[src/rtl/mips_ctrl_pkg.sv]
// rtl/mips_ctrl_pkg.sv - shared types and encodings for the MIPS multicycle control FSM
package mips_ctrl_pkg;

    typedef enum logic [2:0] {
        S_FETCH, S_DECODE, S_EXEC, S_MEM, S_WB, S_JUMP, S_HALT
    } state_t;

    typedef enum logic [2:0] {
        CLS_R, CLS_IALU, CLS_LOAD, CLS_STORE, CLS_BR, CLS_JMP, CLS_ILL
    } op_class_t;

    localparam logic [5:0] OP_SPECIAL = 6'h00;
    localparam logic [5:0] OP_REGIMM  = 6'h01;
    localparam logic [5:0] OP_J       = 6'h02;
    localparam logic [5:0] OP_JAL     = 6'h03;
    localparam logic [5:0] FUNC_JR    = 6'h08;

    localparam logic [31:0] HALT_WORD = 32'hFFFF_FFFF;

    localparam logic [1:0] PC_SRC_SEQ  = 2'd0;
    localparam logic [1:0] PC_SRC_BR   = 2'd1;
    localparam logic [1:0] PC_SRC_JUMP = 2'd2;
    localparam logic [1:0] PC_SRC_JR   = 2'd3;

    localparam logic [1:0] REG_DST_RT   = 2'd0;
    localparam logic [1:0] REG_DST_RD   = 2'd1;
    localparam logic [1:0] REG_DST_LINK = 2'd2;

    localparam logic [1:0] WB_SRC_ALU = 2'd0;
    localparam logic [1:0] WB_SRC_MEM = 2'd1;
    localparam logic [1:0] WB_SRC_PC  = 2'd2;

endpackage

[src/rtl/mips_op_decode.sv]
// rtl/mips_op_decode.sv - combinational classification of the latched instruction register
module mips_op_decode
    import mips_ctrl_pkg::*;
(
    input  logic [31:0] ir,
    output op_class_t   op_class,
    output logic        is_jal,
    output logic        is_jr,
    output logic        is_halt
);

    logic [5:0] op;
    logic [5:0] func;

    assign op   = ir[31:26];
    assign func = ir[5:0];

    always_comb begin
        op_class = CLS_ILL;
        if (op == OP_SPECIAL)
            op_class = (func == FUNC_JR) ? CLS_JMP : CLS_R;
        else if (op == OP_J || op == OP_JAL)
            op_class = CLS_JMP;
        else if (op == OP_REGIMM || (op >= 6'h04 && op <= 6'h07))
            op_class = CLS_BR;
        else if (op >= 6'h08 && op <= 6'h0F)
            op_class = CLS_IALU;
        else if (op >= 6'h20 && op <= 6'h26)
            op_class = CLS_LOAD;
        else if (op inside {6'h28, 6'h29, 6'h2A, 6'h2B, 6'h2E})
            op_class = CLS_STORE;
    end

    assign is_jal  = (op == OP_JAL);
    assign is_jr   = (op == OP_SPECIAL) && (func == FUNC_JR);
    assign is_halt = (ir == HALT_WORD);

endmodule

[src/rtl/mips_multicycle_ctrl.sv]
// rtl/mips_multicycle_ctrl.sv - multicycle control FSM sequencing the MIPS datapath with memory handshakes
module mips_multicycle_ctrl
    import mips_ctrl_pkg::*;
#(
    parameter int MAX_WAIT = 16,
    parameter int CNT_W    = 32
) (
    input  logic             clock,
    input  logic             reset,
    input  logic [31:0]      instr,
    input  logic             imem_ready,
    input  logic             dmem_ready,
    input  logic             branch_taken,
    output logic             imem_req,
    output logic             dmem_req,
    output logic             dmem_we,
    output logic             ir_we,
    output logic             pc_we,
    output logic [1:0]       pc_src,
    output logic             reg_we,
    output logic [1:0]       reg_dst,
    output logic [1:0]       wb_src,
    output logic             alu_src_b,
    output logic             halted,
    output logic             err,
    output logic             illegal,
    output logic [CNT_W-1:0] retired
);

    localparam int WAIT_W = $clog2(MAX_WAIT + 1);

    state_t            state;
    state_t            state_nxt;
    logic [31:0]       ir;
    logic [WAIT_W-1:0] wait_cnt;
    logic [CNT_W-1:0]  retired_q;
    logic              err_q;
    logic              retire;

    op_class_t op_class;
    logic      is_jal;
    logic      is_jr;
    logic      is_halt;

    mips_op_decode u_decode (
        .ir       (ir),
        .op_class (op_class),
        .is_jal   (is_jal),
        .is_jr    (is_jr),
        .is_halt  (is_halt)
    );

    logic mem_state;
    logic waiting;
    logic timeout;

    assign mem_state = (state == S_FETCH) || (state == S_MEM);
    assign waiting   = (state == S_FETCH && !imem_ready) || (state == S_MEM && !dmem_ready);
    assign timeout   = mem_state && (wait_cnt == WAIT_W'(MAX_WAIT));

    always_ff @(posedge clock) begin
        if (reset) begin
            state     <= S_FETCH;
            ir        <= '0;
            wait_cnt  <= '0;
            retired_q <= '0;
            err_q     <= 1'b0;
        end else begin
            state    <= state_nxt;
            wait_cnt <= (waiting && !timeout) ? wait_cnt + 1'b1 : '0;
            if (ir_we)
                ir <= instr;
            if (timeout)
                err_q <= 1'b1;
            if (retire)
                retired_q <= retired_q + 1'b1;
        end
    end

    always_comb begin
        state_nxt = state;
        unique case (state)
            S_FETCH:  if (timeout) state_nxt = S_HALT;
                      else if (imem_ready) state_nxt = S_DECODE;
            S_DECODE: if (is_halt) state_nxt = S_HALT;
                      else if (op_class == CLS_JMP) state_nxt = S_JUMP;
                      else if (op_class == CLS_ILL) state_nxt = S_FETCH;
                      else state_nxt = S_EXEC;
            S_EXEC:   if (op_class == CLS_R || op_class == CLS_IALU) state_nxt = S_WB;
                      else if (op_class == CLS_LOAD || op_class == CLS_STORE) state_nxt = S_MEM;
                      else state_nxt = S_FETCH;
            S_MEM:    if (timeout) state_nxt = S_HALT;
                      else if (dmem_ready) state_nxt = (op_class == CLS_LOAD) ? S_WB : S_FETCH;
            S_WB:     state_nxt = S_FETCH;
            S_JUMP:   state_nxt = S_FETCH;
            S_HALT:   state_nxt = S_HALT;
            default:  state_nxt = S_FETCH;
        endcase
    end

    // Timeout cycles issue no strobes; the err/HALT transition happens on the next edge.
    always_comb begin
        imem_req  = 1'b0;
        dmem_req  = 1'b0;
        dmem_we   = 1'b0;
        ir_we     = 1'b0;
        pc_we     = 1'b0;
        pc_src    = PC_SRC_SEQ;
        reg_we    = 1'b0;
        reg_dst   = REG_DST_RT;
        wb_src    = WB_SRC_ALU;
        alu_src_b = 1'b0;
        illegal   = 1'b0;
        retire    = 1'b0;
        if (!reset) begin
            unique case (state)
                S_FETCH: begin
                    if (!timeout) begin
                        imem_req = 1'b1;
                        ir_we    = imem_ready;
                        pc_we    = imem_ready;
                    end
                end
                S_DECODE: begin
                    if (op_class == CLS_ILL && !is_halt) begin
                        illegal = 1'b1;
                        retire  = 1'b1;
                    end
                end
                S_EXEC, S_MEM, S_WB: begin
                    alu_src_b = (op_class == CLS_IALU) || (op_class == CLS_LOAD) || (op_class == CLS_STORE);
                    reg_dst   = (op_class == CLS_R) ? REG_DST_RD : REG_DST_RT;
                    wb_src    = (op_class == CLS_LOAD) ? WB_SRC_MEM : WB_SRC_ALU;
                    if (state == S_EXEC && op_class == CLS_BR) begin
                        pc_we  = branch_taken;
                        pc_src = PC_SRC_BR;
                        retire = 1'b1;
                    end
                    if (state == S_MEM && !timeout) begin
                        dmem_req = 1'b1;
                        dmem_we  = (op_class == CLS_STORE);
                        retire   = (op_class == CLS_STORE) && dmem_ready;
                    end
                    if (state == S_WB) begin
                        reg_we = 1'b1;
                        retire = 1'b1;
                    end
                end
                S_JUMP: begin
                    pc_we  = 1'b1;
                    pc_src = is_jr ? PC_SRC_JR : PC_SRC_JUMP;
                    retire = 1'b1;
                    if (is_jal) begin
                        reg_we  = 1'b1;
                        reg_dst = REG_DST_LINK;
                        wb_src  = WB_SRC_PC;
                    end
                end
                default: ;
            endcase
        end
    end

    assign halted  = (state == S_HALT);
    assign err     = err_q;
    assign retired = retired_q;

endmodule

[config.mk]
export PLATFORM = ihp-sg13g2
export DESIGN_NAME = mips_multicycle_ctrl
export DESIGN_NICKNAME = d
export VERILOG_FILES = /design/src/rtl/mips_ctrl_pkg.sv /design/src/rtl/mips_op_decode.sv /design/src/rtl/mips_multicycle_ctrl.sv
export SDC_FILE = /design/constraint.sdc
export NUM_CORES = 1
export LEC_CHECK = 0
export BUFFER_PORTS_ARGS = -buffer_cell sg13g2_buf_2
export CAP_MARGIN = 0
export CORE_ASPECT_RATIO = 0.75
export CORE_MARGIN = 30
export CORE_UTILIZATION = 42
export DETAILED_ROUTE_END_ITERATION = 12
export PLACE_DENSITY = 0.66
export SLEW_MARGIN = 0
export SYNTH_ARGS = -nofsm -noshare
export SYNTH_HDL_FRONTEND = slang
export SYNTH_HIERARCHICAL = 1
export SYNTH_SLANG_ARGS = --single-unit
[constraint.sdc]
create_clock -name clock -period 1.7 [get_ports clock]
set_input_delay 0.085 -clock clock [delete_from_list [all_inputs] [get_ports clock]]
set_output_delay 0.085 -clock clock [all_outputs]
set_load 0.05 [all_outputs]
# == Word-level counts from Yosys, hierarchy flattened ==
# Cells that the tools add are included.
# classes
add_sub_neg,2
magnitude_cmp,6
n_eq_ne,25
muxes,58
n_bitwise,1
reduce_logical,31
# ops
op,count
$mux W3,15
$add A32 B1 Y32 const B,1
$eq A32 B32 Y1 const B,1
$eq A6 B6 Y1 const B,5
$mux W1,30
$eq A3 B3 Y1 const B,6
$pmux W3 S5,1
$eq A3 B2 Y1 const B,4
$eq A6 B2 Y1 const B,2
$logic_and A1 B1 Y1,12
$mux W2,6
$pmux W2 S2,3
$logic_or A1 B1 Y1,8
$eq A3 B1 Y1 const B,2
$eq A6 B1 Y1 const B,1
$eq A6 B4 Y1 const B,1
$ge A6 B3 Y1 const B,1
$ge A6 B4 Y1 const B,1
$ge A6 B6 Y1 const B,1
$le A6 B3 Y1 const B,1
$le A6 B4 Y1 const B,1
$le A6 B6 Y1 const B,1
$logic_not A3 Y1,2
$logic_not A6 Y1,1
other kinds (11),16
# totals
register_bits,73
inputBits,37
elab_cells,128

# == Longest topological paths before layout ==
# Gate-level depths: netlist (run 1).
# depth
depth_word,15
mapped_depth,11
mapped_depth_nobuf,9

# == By module ==
# The synthesis (run 1) kept the hierarchy.
# modules_own_cells
module,instances,cells_per_inst,area_each_um2,seq_area_each_um2
mips_multicycle_ctrl,1,446,7734.8,3576.2
mips_op_decode,1,33,346.6,0.0

# == Worst setup path after synthesis (run 1) ==
# Ideal clock, no wire load.
# synth_timing
path_kind,flip-flop to output port
from,register state[0]
to,output wb_src[1]
t_arrival_ps,1674
required_time_ps,1615
setup_slack_ps,-59
stages_incl_launch_ff,7
path_cell_list,dfrbpq_1 > buf_1 > buf_2 > inv_1 > nor3_1 > and2_1 > buf_1
# synth_between
elab_chain_cells,4
word_cells_on_any_way,7
cone_classes,eq/ne: 4; mux: 2; reduce/logical: 1
# synth_lines
element,line_no,rtl
from (decl),mips_multicycle_ctrl.sv:32,state_t state;
from (signal assigned),mips_multicycle_ctrl.sv:69,state <= state_nxt;
$eq A3 B2 Y1 or $eq A3 B3 Y1 (tied branches),mips_multicycle_ctrl.sv:116,unique case (state)
$reduce_or A3 Y1,mips_multicycle_ctrl.sv:116,
$pmux W2 S2 (*),mips_multicycle_ctrl.sv:116,
$mux W2 (*),mips_multicycle_ctrl.sv:115,if (!reset) begin
to (decl),mips_multicycle_ctrl.sv:22,"output logic [1:0] wb_src,"
# Mark *: on every way between the ends. The rest lies on a longest branch, timed or not.

# == Worst setup path after layout (run 1) ==
# layout_timing
from,register ir[30]
to,register retired_q[18] (netlist: retired[18])
# layout_between
word_cells_on_any_way,41
cone_classes,order compare: 6; eq/ne: 12; mux: 12; reduce/logical: 11
# layout_lines
element,line_no,rtl
from (decl),mips_multicycle_ctrl.sv:34,logic [31:0] ir;
from (signal assigned),mips_multicycle_ctrl.sv:72,ir <= instr;
$ge A6 B6 Y1 or $le A6 B6 Y1 (tied branches),mips_op_decode.sv:28,else if (op >= 6'h20 && op <= 6'h26)
$logic_and A1 B1 Y1,mips_op_decode.sv:28,
$mux W3,mips_op_decode.sv:28,
$mux W3,mips_op_decode.sv:26,else if (op >= 6'h08 && op <= 6'h0F)
$mux W3,mips_op_decode.sv:24,else if (op == OP_REGIMM || (op >= 6'h04 && op <= 6'h07))
$mux W3,mips_op_decode.sv:22,else if (op == OP_J || op == OP_JAL)
$mux W3 (*),mips_op_decode.sv:20,if (op == OP_SPECIAL)
named net op_class[1],mips_multicycle_ctrl.sv:40,op_class_t op_class;
$eq A3 B3 Y1,mips_multicycle_ctrl.sv:134,if (state == S_EXEC && op_class == CLS_BR) begin
$logic_and A1 B1 Y1,mips_multicycle_ctrl.sv:134,
$mux W1,mips_multicycle_ctrl.sv:134,
$mux W1,mips_multicycle_ctrl.sv:139,if (state == S_MEM && !timeout) begin
$mux W1,mips_multicycle_ctrl.sv:144,if (state == S_WB) begin
$pmux W1 S3 (*),mips_multicycle_ctrl.sv:116,
$mux W1 (*),mips_multicycle_ctrl.sv:115,
to (signal assigned),mips_multicycle_ctrl.sv:76,retired_q <= retired_q + 1'b1;
to (decl),mips_multicycle_ctrl.sv:36,logic [CNT_W-1:0] retired_q;
# Mark *: on every way through the listed nets, which the timed path passes. The rest lies on a longest branch.
# A chain may end at the register's enable or synchronous reset.

==> run_results.csv, run 1 <==
group,metric,value,unit
synth,yosysWarnings,4,
sta,worstMarginPinSlew,371,ps
placed_design,post-place-ws,-12.1,ps
sta,finalClockSkew,3.44,ps
sta,slew_viol_final,0,
placed_design,gp_congestion,0.513,
sta,setup_tns,-40.5,ps
sta,period_share,101,%
layout,fin_nets,763,
cts,root_buffer,"buf_8",
route,drc,0,
route,vias_per_cell,5.48,
worst_setup_path,crit_type,"flip-flop to flip-flop",
synth,synth_top_area_share,44.3,%
floorplan,start_util,43.1,%
worst_setup_path,r2r-end,"retired[18]$_SDFFE_PP0P_",
pwr,power.leakage,536,nW
synth,ys_seq_elements,73,
worst_setup_path,arrival,1900,ps
global_route,grt_max_degree,17,
floorplan,die_w,220,um
cts,cts.clk_slew.worst_paths,30,ps
outcome,status,"finished with violations",
synth,yosys.cell_types.count,38,
global_route,grt_pass1_wl,26.8,mm
route,drt_wl_total,18.0,mm
worst_setup_path,crit_top_cell,"nor3_2",
worst_setup_path,crit_chain,"or2_2 > nor3_2 > and3_2 > or3_1 > nand2b_1 > nor4_2 > buf_1 > nor3_2 > buf_8 > buf_16 > a21oi_2 > mux2_1",
sta,setup-violations-final,4,
hold_path,min_path_type,"primary input to flip-flop",
route,routedWlPerCell,24.6,um
placed_design,hpwl,13.6,mm
layout,final_area,11400,sq um
cts,clock_sinks,73,
route,first_pass_iters,4,
pwr,vdd_drop_max,5490,uV
synth,synth_area_leaders,"dfrbpq_1 (44%), mux2_1 (14%), nor2b_1 (7.3%)",
route,ant_nets,0,
route,drtIter0Drc,151,
worst_setup_path,start_kind,"flip-flop",
worst_setup_path,critPathCaptureType,"flip-flop",
floorplan,tapCellCount,0,
pwr,p_per_area,549,nW/um^2
worst_setup_path,r2r_cells,12,
layout,syn_to_final_growth,41.6,%
synth,syn_inst,479,
global_route,antenna_found_initial,0,
sta,hold_viol,0,
worst_setup_path,critPathBufInv,3,
synth,synth_top_area_cell,"dfrbpq_1",
layout,diodes,0,
synth,synth.most_common_cell,"dfrbpq_1",
outcome,violations,"max-fanout violations, negative setup slack",
worst_setup_path,crit_slowest_cell,"mux2_1",
synth,synthesis.area,8080,sq um
hold_path,min_from,"imem_ready",
synth,yosysSeqAreaShare,44.3,%
floorplan,core,18700,sq um
flow_run,drv_cap,0,
sta,fin_ws,-23.3,ps
synth,ys_top_cells_by_count,"dfrbpq_1 (73), nor2b_1 (65), mux2_1 (63)",
global_route,overflow,0,
placed_design,io_buffers,84,
cts,numCtsBuffers,17,
cts,clk_path_buf_depth,2,
layout,finalCoreUtilization,61.1,%
worst_setup_path,critical_path.top_delay_family,"simple AND/OR/NAND/NOR gates",
global_route,grtUsageTotal,5.86,%
worst_setup_path,worst-path-max-fanout,7,
worst_setup_path,timing.rr.start,"ir[30]$_SDFFE_PP0P_",
cts,cts_tree,"done",
route,vias,4005,
worst_setup_path,rrSetupSlack,-20,ps
sta,holdWs,63.6,ps
global_route,grt_pass1_vias,4026,
cts,insertion_delay,300,ps
worst_setup_path,crit_required,1870,ps
hold_path,hold_end,"state[1]$_SDFFE_PP0P_",
sta,timing.slew.headroom,85.2,%
sta,rsz0062_at_grt,"true",
floorplan,dieArea,39700,sq um
floorplan,die_h,180,um
sta,fmax,0.580,GHz
layout,drive_gt1_share,24.6,%
hold_path,hold_depth,3,
floorplan,io_pins,85,
synth,avgSynthCellArea,16.9,sq um
worst_setup_path,max_stage_delay,190,ps
sta,fin_crit,1720,ps
synth,synth_ff_type,"dfrbpq_1",
floorplan,num_rows,31,
placed_design,place_area,9430,sq um
sta,drv_fanout,1,
cts,cts_max_level,4,
-- tightest hold or removal path: stages --
cell     delay [ps]
buf_2            70
o21ai_1          90
a21oi_1          50
-- per-layer routing --
metal	global-route usage [%]	wire length, um
Metal2	14.5	9850
Metal3	9.43	7590
Metal4	0	539
Metal5	0	1
-- cell type report --
type | instances | area [sq um]
Clock buffer | 17 | 749
Clock inverter | 7 | 38.1
Fill cell | 974 | 7290
Inverter | 16 | 87.1
Multi-Input combinational cell | 353 | 4170
Sequential cell | 73 | 3590
Tie cell | 73 | 530
Timing Repair Buffer | 192 | 2280
-- worst max-delay path by stage --
stage / startpoint / to / slack, ps / depth (start not counted)
2_1_floorplan: ir[31]$_SDFFE_PP0P_ / retired[25]$_SDFFE_PP0P_ / 50 / 11
3_3_place_gp: ir[30]$_SDFFE_PP0P_ / retired[22]$_SDFFE_PP0P_ / 30 / 11
3_5_place_dp: ir[31]$_SDFFE_PP0P_ / retired[8]$_SDFFE_PP0P_ / -10 / 12
4_1_cts: ir[26]$_SDFFE_PP0P_ / pc_we / 4 / 10
5_1_grt: ir[30]$_SDFFE_PP0P_ / retired[31]$_SDFFE_PP0P_ / -100 / 12
6_report: ir[30]$_SDFFE_PP0P_ / retired[18]$_SDFFE_PP0P_ / -20 / 12
-- flip-flops by register name, indices dropped and copies added, names as in the netlist --
register and flops:
retired 32, wait_cnt 5, err 1, state 3, ir 32
-- what timing repair did --
item                                    in CTS  in global routing
gates resized for setup                     13                 69
setup buffers                                3                 14
pin swaps                                    3                 21
endpoints found under the hold margin       32                  0
endpoints found under the setup margin      10                 36
hold buffers                                32                  0
-- cell families after synthesis --
group | after synthesis | synth area share [%]
AOI/OAI and AO/OA | 49 | 6.29
buffers and inverters | 52 | 6.40
DFF | 73 | 44.3
muxes | 64 | 14.4
and+or+nand+nor | 235 | 27.7
xor gates and xnor gates | 5 | 0.898
other | 1 | 0.0898
-- through the flow --
stage          power [mW]  cells
2_1_floorplan        3.67    551
4_1_cts              6.09    717
3_3_place_gp         3.93    658
5_1_grt              6.52    731
3_5_place_dp         3.97    658
6_report             6.28    731
-- power by group --
group          internal, mW  switching, mW
sequential             2.65          0.112
combinational         0.789          0.718
clock                  1.42          0.590
total                  4.86           1.42
-- cell usage in the layout (no fill, tap or decap), drive strengths merged, types with 12 or more instances in the layout --
| cell | netlist | layout |
|---|---|---|
| buf | 36 | 177 |
| tiehi | 1 | 73 |
| dfrbpq | 73 | 73 |
| nor2b | 65 | 65 |
| mux2 | 64 | 64 |
| nor2 | 49 | 49 |
| a21oi | 37 | 37 |
| dlygate4sd3 | 0 | 32 |
| nand4 | 29 | 29 |
| inv | 16 | 23 |
| nand2 | 15 | 15 |
| and2 | 12 | 12 |
| nor3 | 12 | 12 |
(Power assumes the default switching activity.)
==> run 2: changes to the inputs <==
- PLACE_DENSITY: 0.66 -> default
- clock period: 1.7 -> 1.6 ns (I/O delays scaled with it)
==> run 2 against run 1 <==
The flow still finishes with violations (max-fanout violations, negative setup slack). Register-to-register slack worse by 80 ps. Via count grew 1.1%. Total power rose by 7.5%. Largest power group unchanged.
==> run_results.csv, run 2 (same netlist as run 1, synthesis figures left out) <==
group,metric,value,unit
floorplan,core,18700,sq um
hold_path,min_path_type,"primary input to flip-flop",
pwr,power.leakage,538,nW
pwr,p_per_area,585,nW/um^2
floorplan,num_rows,31,
sta,fin_crit,1700,ps
layout,diodes,0,
layout,drive_gt1_share,25.9,%
route,drc,0,
pwr,vdd_drop_max,6050,uV
floorplan,io_pins,85,
cts,cts_tree,"done",
route,drtIter0Drc,164,
outcome,violations,"max-fanout violations, negative setup slack",
worst_setup_path,critPathCaptureType,"flip-flop",
global_route,groute.layer.metal2.usage,15.7,%
placed_design,place_area,9640,sq um
global_route,grt_pass1_wl,27.6,mm
global_route,use_metal3,9.16,%
cts,clock_sinks,73,
sta,hold_viol,0,
layout,finalNonFillerCells,744,
route,drt_wl_total,18.2,mm
worst_setup_path,crit_required,1780,ps
floorplan,tapCellCount,0,
layout,syn_to_final_growth,42.8,%
route,ant_nets,0,
worst_setup_path,start_kind,"flip-flop",
worst_setup_path,crit_type,"flip-flop to flip-flop",
global_route,antenna_found_initial,0,
floorplan,die_h,180,um
route,vias,4049,
outcome,status,"finished with violations",
cts,cts.clk_slew.worst_paths,30,ps
placed_design,gp_congestion,0.507,
global_route,grtUsageTotal,6.06,%
global_route,grt_max_degree,17,
sta,rsz0062_at_grt,"true",
sta,fmax,0.587,GHz
sta,timing.slew.headroom,85.5,%
sta,setup-violations-final,36,
global_route,busiest_layer,"Metal2",
layout,final_common_cell,"buf_2",
global_route,overflow,0,
cts,cts_max_level,4,
cts,insertion_delay,300,ps
placed_design,io_buffers,84,
cts,root_buffer,"buf_8",
flow_run,drv_cap,0,
layout,final_cell_mix,"buf_2 (90), tiehi (73), dfrbpq_1 (66)",
layout,final_area,11500,sq um
worst_setup_path,arrival,1880,ps
worst_setup_path,worst-path-max-fanout,7,
sta,worstMarginPinSlew,363,ps
global_route,metal4_usage,0,%
cts,clk_path_buf_depth,2,
placed_design,place_inst,673,
global_route,grt_pass1_vias,4108,
floorplan,dieArea,39700,sq um
layout,fin_nets,776,
sta,period_share,107,%
floorplan,start_util,43.1,%
route,routedWlPerCell,24.4,um
route,vias_per_cell,5.44,
sta,slew_viol_final,0,
floorplan,die_w,220,um
sta,drv_fanout,1,
route,first_pass_iters,4,
sta,finalClockSkew,4.65,ps
cts,numCtsBuffers,17,
placed_design,hpwl,13.6,mm
sta,fin_ws,-105,ps
[run 2: through the flow]
step	hold WS (ps)	TNS (ps)	setup slack, ps	utilization [%]	power, mW
after global placement	272	-349	-31.0	51.4	4.25
final	64.5	-2910	-105	61.6	6.75
after floorplan	211	0	2.66	-	3.90
after detailed placement	273	-1440	-71.8	51.4	4.28
after CTS	23.9	-1940	-72.1	60.4	6.64
after global routing	42.6	-6490	-192	61.6	6.99
[run 2: worst max-delay path, cell delays in order (launching register included)]
cell and delay (ps):
dfrbpq_2 180, or2_2 140, nor3_2 80, and3_2 170, or3_1 110, buf_1 80, nand2b_1 70, nor4_1 220
nor3_2 80, buf_8 120, buf_16 80, a21oi_2 70, mux2_1 180
[run 2: final cells by class]
class / instances / area [sq um]
fillers: 948 / 7190
multi-input cells: 353 / 4190
flip-flops and latches: 73 / 3590
repair buffers: 205 / 2360
clock buffers: 17 / 749
tie cells: 73 / 530
inverters: 16 / 87.1
clock inverters: 7 / 38.1
[run 2: layer usage]
metal	vias up	routed length, um
Metal5	-	0
Metal2	1783	10200
Metal3	102	7360
Metal1	2164	-
Metal4	0	598
[run 2: what timing repair did]
action / 4_1_cts / 5_1_grt
endpoints found under the setup margin: 33 / 43
hold endpoints to repair: 32 / 0
setup buffers: 15 / 5
resized for setup: 46 / 31
hold buffers: 32 / 0
pin swaps: 12 / 13
[run 2: worst paths after layout]
path                       start                  endpoint  slack [ps]  depth (start not counted)
max          ir[31]$_SDFFE_PP0P_  retired[23]$_SDFFE_PP0P_        -100                         12
min                   imem_ready     state[0]$_SDFFE_PP0P_          60                          3
max reg2reg  ir[31]$_SDFFE_PP0P_  retired[23]$_SDFFE_PP0P_        -100                         12
min reg2reg     err$_SDFFE_PP0P_          err$_SDFFE_PP0P_         280                          2
[run 2: power breakdown]
part | switching [mW] | internal (mW) | total [mW]
Clock | 0.630 | 1.51 | 2.14
Combinational | 0.782 | 0.891 | 1.67
Sequential | 0.122 | 2.82 | 2.94
Total | 1.53 | 5.21 | 6.75
==> run 3: changes to the inputs <==
- SETUP_SLACK_MARGIN: default -> 0.5
==> run 3 against run 2 <==
Sequential power barely moved. Sequential share of layout area fell by 1.5 points. Critical path type is now flip-flop to output port. Largest power group unchanged. Design area rose by 5.4%. The flow still finishes with violations (max-fanout violations, negative setup slack).
==> run_results.csv, run 3 (same netlist as run 1, synthesis figures left out) <==
group,metric,value,unit
route,drtIter0Drc,230,
global_route,antenna_found_initial,0,
sta,slew_viol_final,0,
pwr,totalPowerFinal,7.13,mW
worst_setup_path,r2r-end,"retired[6]$_SDFFE_PP0P_",
route,drc,0,
worst_setup_path,crit_type,"flip-flop to output port",
route,vias,4261,
pwr,swShare,23.3,%
outcome,violations,"max-fanout violations, negative setup slack",
route,first_pass_iters,4,
placed_design,gp_congestion,0.508,
floorplan,num_rows,31,
floorplan,dieArea,39700,sq um
layout,diodes,0,
global_route,grtUsageTotal,6.33,%
floorplan,io_pins,85,
cts,cts_max_level,4,
cts,insertion_delay,300,ps
worst_setup_path,rrSetupSlack,-110,ps
pwr,seq_power_share,41.4,%
hold_path,min_from,"imem_ready",
sta,drv_fanout,1,
global_route,grt_pass1_vias,4388,
global_route,grt_pass1_wl,29.0,mm
pwr,p_per_area,587,nW/um^2
layout,final_common_cell,"buf_1",
cts,clock_sinks,73,
route,vias_per_cell,5.39,
worst_setup_path,crit_chain,"buf_2 > buf_1 > buf_1 > buf_1 > buf_1 > buf_1 > buf_1 > buf_1 > buf_1 > buf_1 > buf_1 > and3_1 > and2_2 > buf_8",
worst_setup_path,crit_required,1520,ps
route,routedWlPerCell,24.2,um
worst_setup_path,arrival,1640,ps
layout,final_cell_mix,"buf_1 (95), buf_2 (87), tiehi (73)",
sta,fin_crit,1720,ps
flow_run,drv_cap,0,
sta,fmax,0.580,GHz
pwr,p_clk_share,31.3,%
floorplan,die_h,180,um
global_route,overflow,0,
placed_design,hpwl,13.7,mm
floorplan,core,18700,sq um
pwr,internal_power,5.47,mW
cts,cts_tree,"done",
layout,syn_to_final_growth,50.5,%
route,wl_metal4,479,um
hold_path,hold_end,"state[0]$_SDFFE_PP0P_",
floorplan,tapCellCount,0,
worst_setup_path,max_stage_delay,220,ps
layout,finalCoreUtilization,64.9,%
cts,cts.clk_slew.worst_paths,30,ps
cts,numCtsBuffers,17,
sta,timing.slew.headroom,84.2,%
sta,worstMarginPinSlew,396,ps
pwr,p_sw,1.66,mW
route,top_layer,"Metal4",
sta,period_share,108,%
route,wl_metal3,7.73,mm
placed_design,io_buffers,84,
route,drt_wl_total,19.2,mm
global_route,grt_max_degree,17,
worst_setup_path,timing.rr.start,"ir[31]$_SDFFE_PP0P_",
cts,clk_path_buf_depth,2,
sta,finalClockSkew,5.82,ps
route,ant_nets,0,
sta,hold_viol,0,
worst_setup_path,critPathCaptureType,"output port",
pwr,pwr-share-comb,27.3,%
sta,rsz0062_at_grt,"true",
layout,drive_gt1_share,28.7,%
cts,root_buffer,"buf_8",
route,wl_metal2,11.0,mm
floorplan,start_util,43.1,%
sta,fin_ws,-125,ps
worst_setup_path,start_kind,"flip-flop",
outcome,status,"finished with violations",
layout,fin_nets,815,
floorplan,die_w,220,um
pwr,vdd_drop_max,15500,uV
sta,setup-violations-final,42,
worst_setup_path,crit_top_cell,"buf_1",
worst_setup_path,worst-path-max-fanout,7,
hold_path,min_path_type,"primary input to flip-flop",
worst_setup_path,crit_slowest_cell,"dfrbpq_2",
pwr,power.leakage,512,nW
hold_path,hold_depth,3,
sta,holdWs,61.6,ps
worst_setup_path,r2r_cells,12,
[run 3: cell count changes in the layout (fill, tap and decap cells not counted), sizes merged]
cell,change
buf,+47
[run 3: metal layers]
layer | global-route usage, % | vias to the layer above
Metal4 | 0.0322 | 0
Metal1 | - | 2256
Metal2 | 16.5 | 1909
Metal5 | 0 | -
Metal3 | 9.43 | 96
[run 3: critical path, delay by kind of cell, from the launching register on]
| family | cells | cell delay (ps) |
|---|---|---|
| buffers and inverters | 12 | 840 |
| AND/OR/NAND/NOR | 2 | 300 |
| flip-flops | 1 | 220 |
[run 3: area by class of cell]
| type | count | area (sq um) |
|---|---|---|
| clock buffers | 25 | 807 |
| clock inverters | 7 | 38.1 |
| fillers | 914 | 6570 |
| inverters | 16 | 102 |
| multi-input cells | 353 | 4250 |
| flip-flops and latches | 73 | 3600 |
| tie cells | 73 | 530 |
| repair buffers | 244 | 2840 |
[run 3: how the worst max path moves through the flow]
stage / cells past startpoint / startpoint / slack (ps) / end
after floorplan: 11 / ir[31]$_SDFFE_PP0P_ / 30 / retired[25]$_SDFFE_PP0P_
after global placement: 10 / ir[30]$_SDFFE_PP0P_ / -80 / retired[1]$_SDFFE_PP0P_
after detailed placement: 11 / ir[31]$_SDFFE_PP0P_ / -90 / retired[16]$_SDFFE_PP0P_
after CTS: 12 / ir[27]$_SDFFE_PP0P_ / -90 / retired[9]$_SDFFE_PP0P_
after global routing: 14 / ir[27]$_SDFFE_PP0P_ / -220 / reg_dst[1]
final: 14 / ir[27]$_SDFFE_PP0P_ / -120 / reg_dst[1]
[run 3: repair_timing]
item	in CTS	in global routing
gates resized for setup	87	34
pin swaps	33	18
endpoints found under the setup margin	87	75
hold endpoints to repair	32	0
setup buffers	44	11
hold buffers	32	0
[run 3: metrics by stage]
| step | instances | area, sq um | TNS, ps | worst slack [ps] |
|---|---|---|---|---|
| finish | 791 | 12200 | -3800 | -125 |
| global route | 791 | 12200 | -7650 | -224 |
| CTS | 780 | 11900 | -2520 | -94.2 |
| detailed placement | 672 | 9670 | -1790 | -85.4 |
| global placement | 672 | 9670 | -646 | -76.1 |
| floorplan | 551 | 8850 | 0 | 27.7 |
[run 3: power groups by stage]
stage | Sequential, mW | Clock (mW) | Combinational, mW
finish | 2.95 | 2.23 | 1.95
global route | 2.97 | 2.36 | 2.08
CTS | 2.94 | 2.28 | 1.75
detailed placement | 2.97 | 0 | 1.31
global placement | 2.96 | 0 | 1.29
floorplan | 2.92 | 0 | 1.13
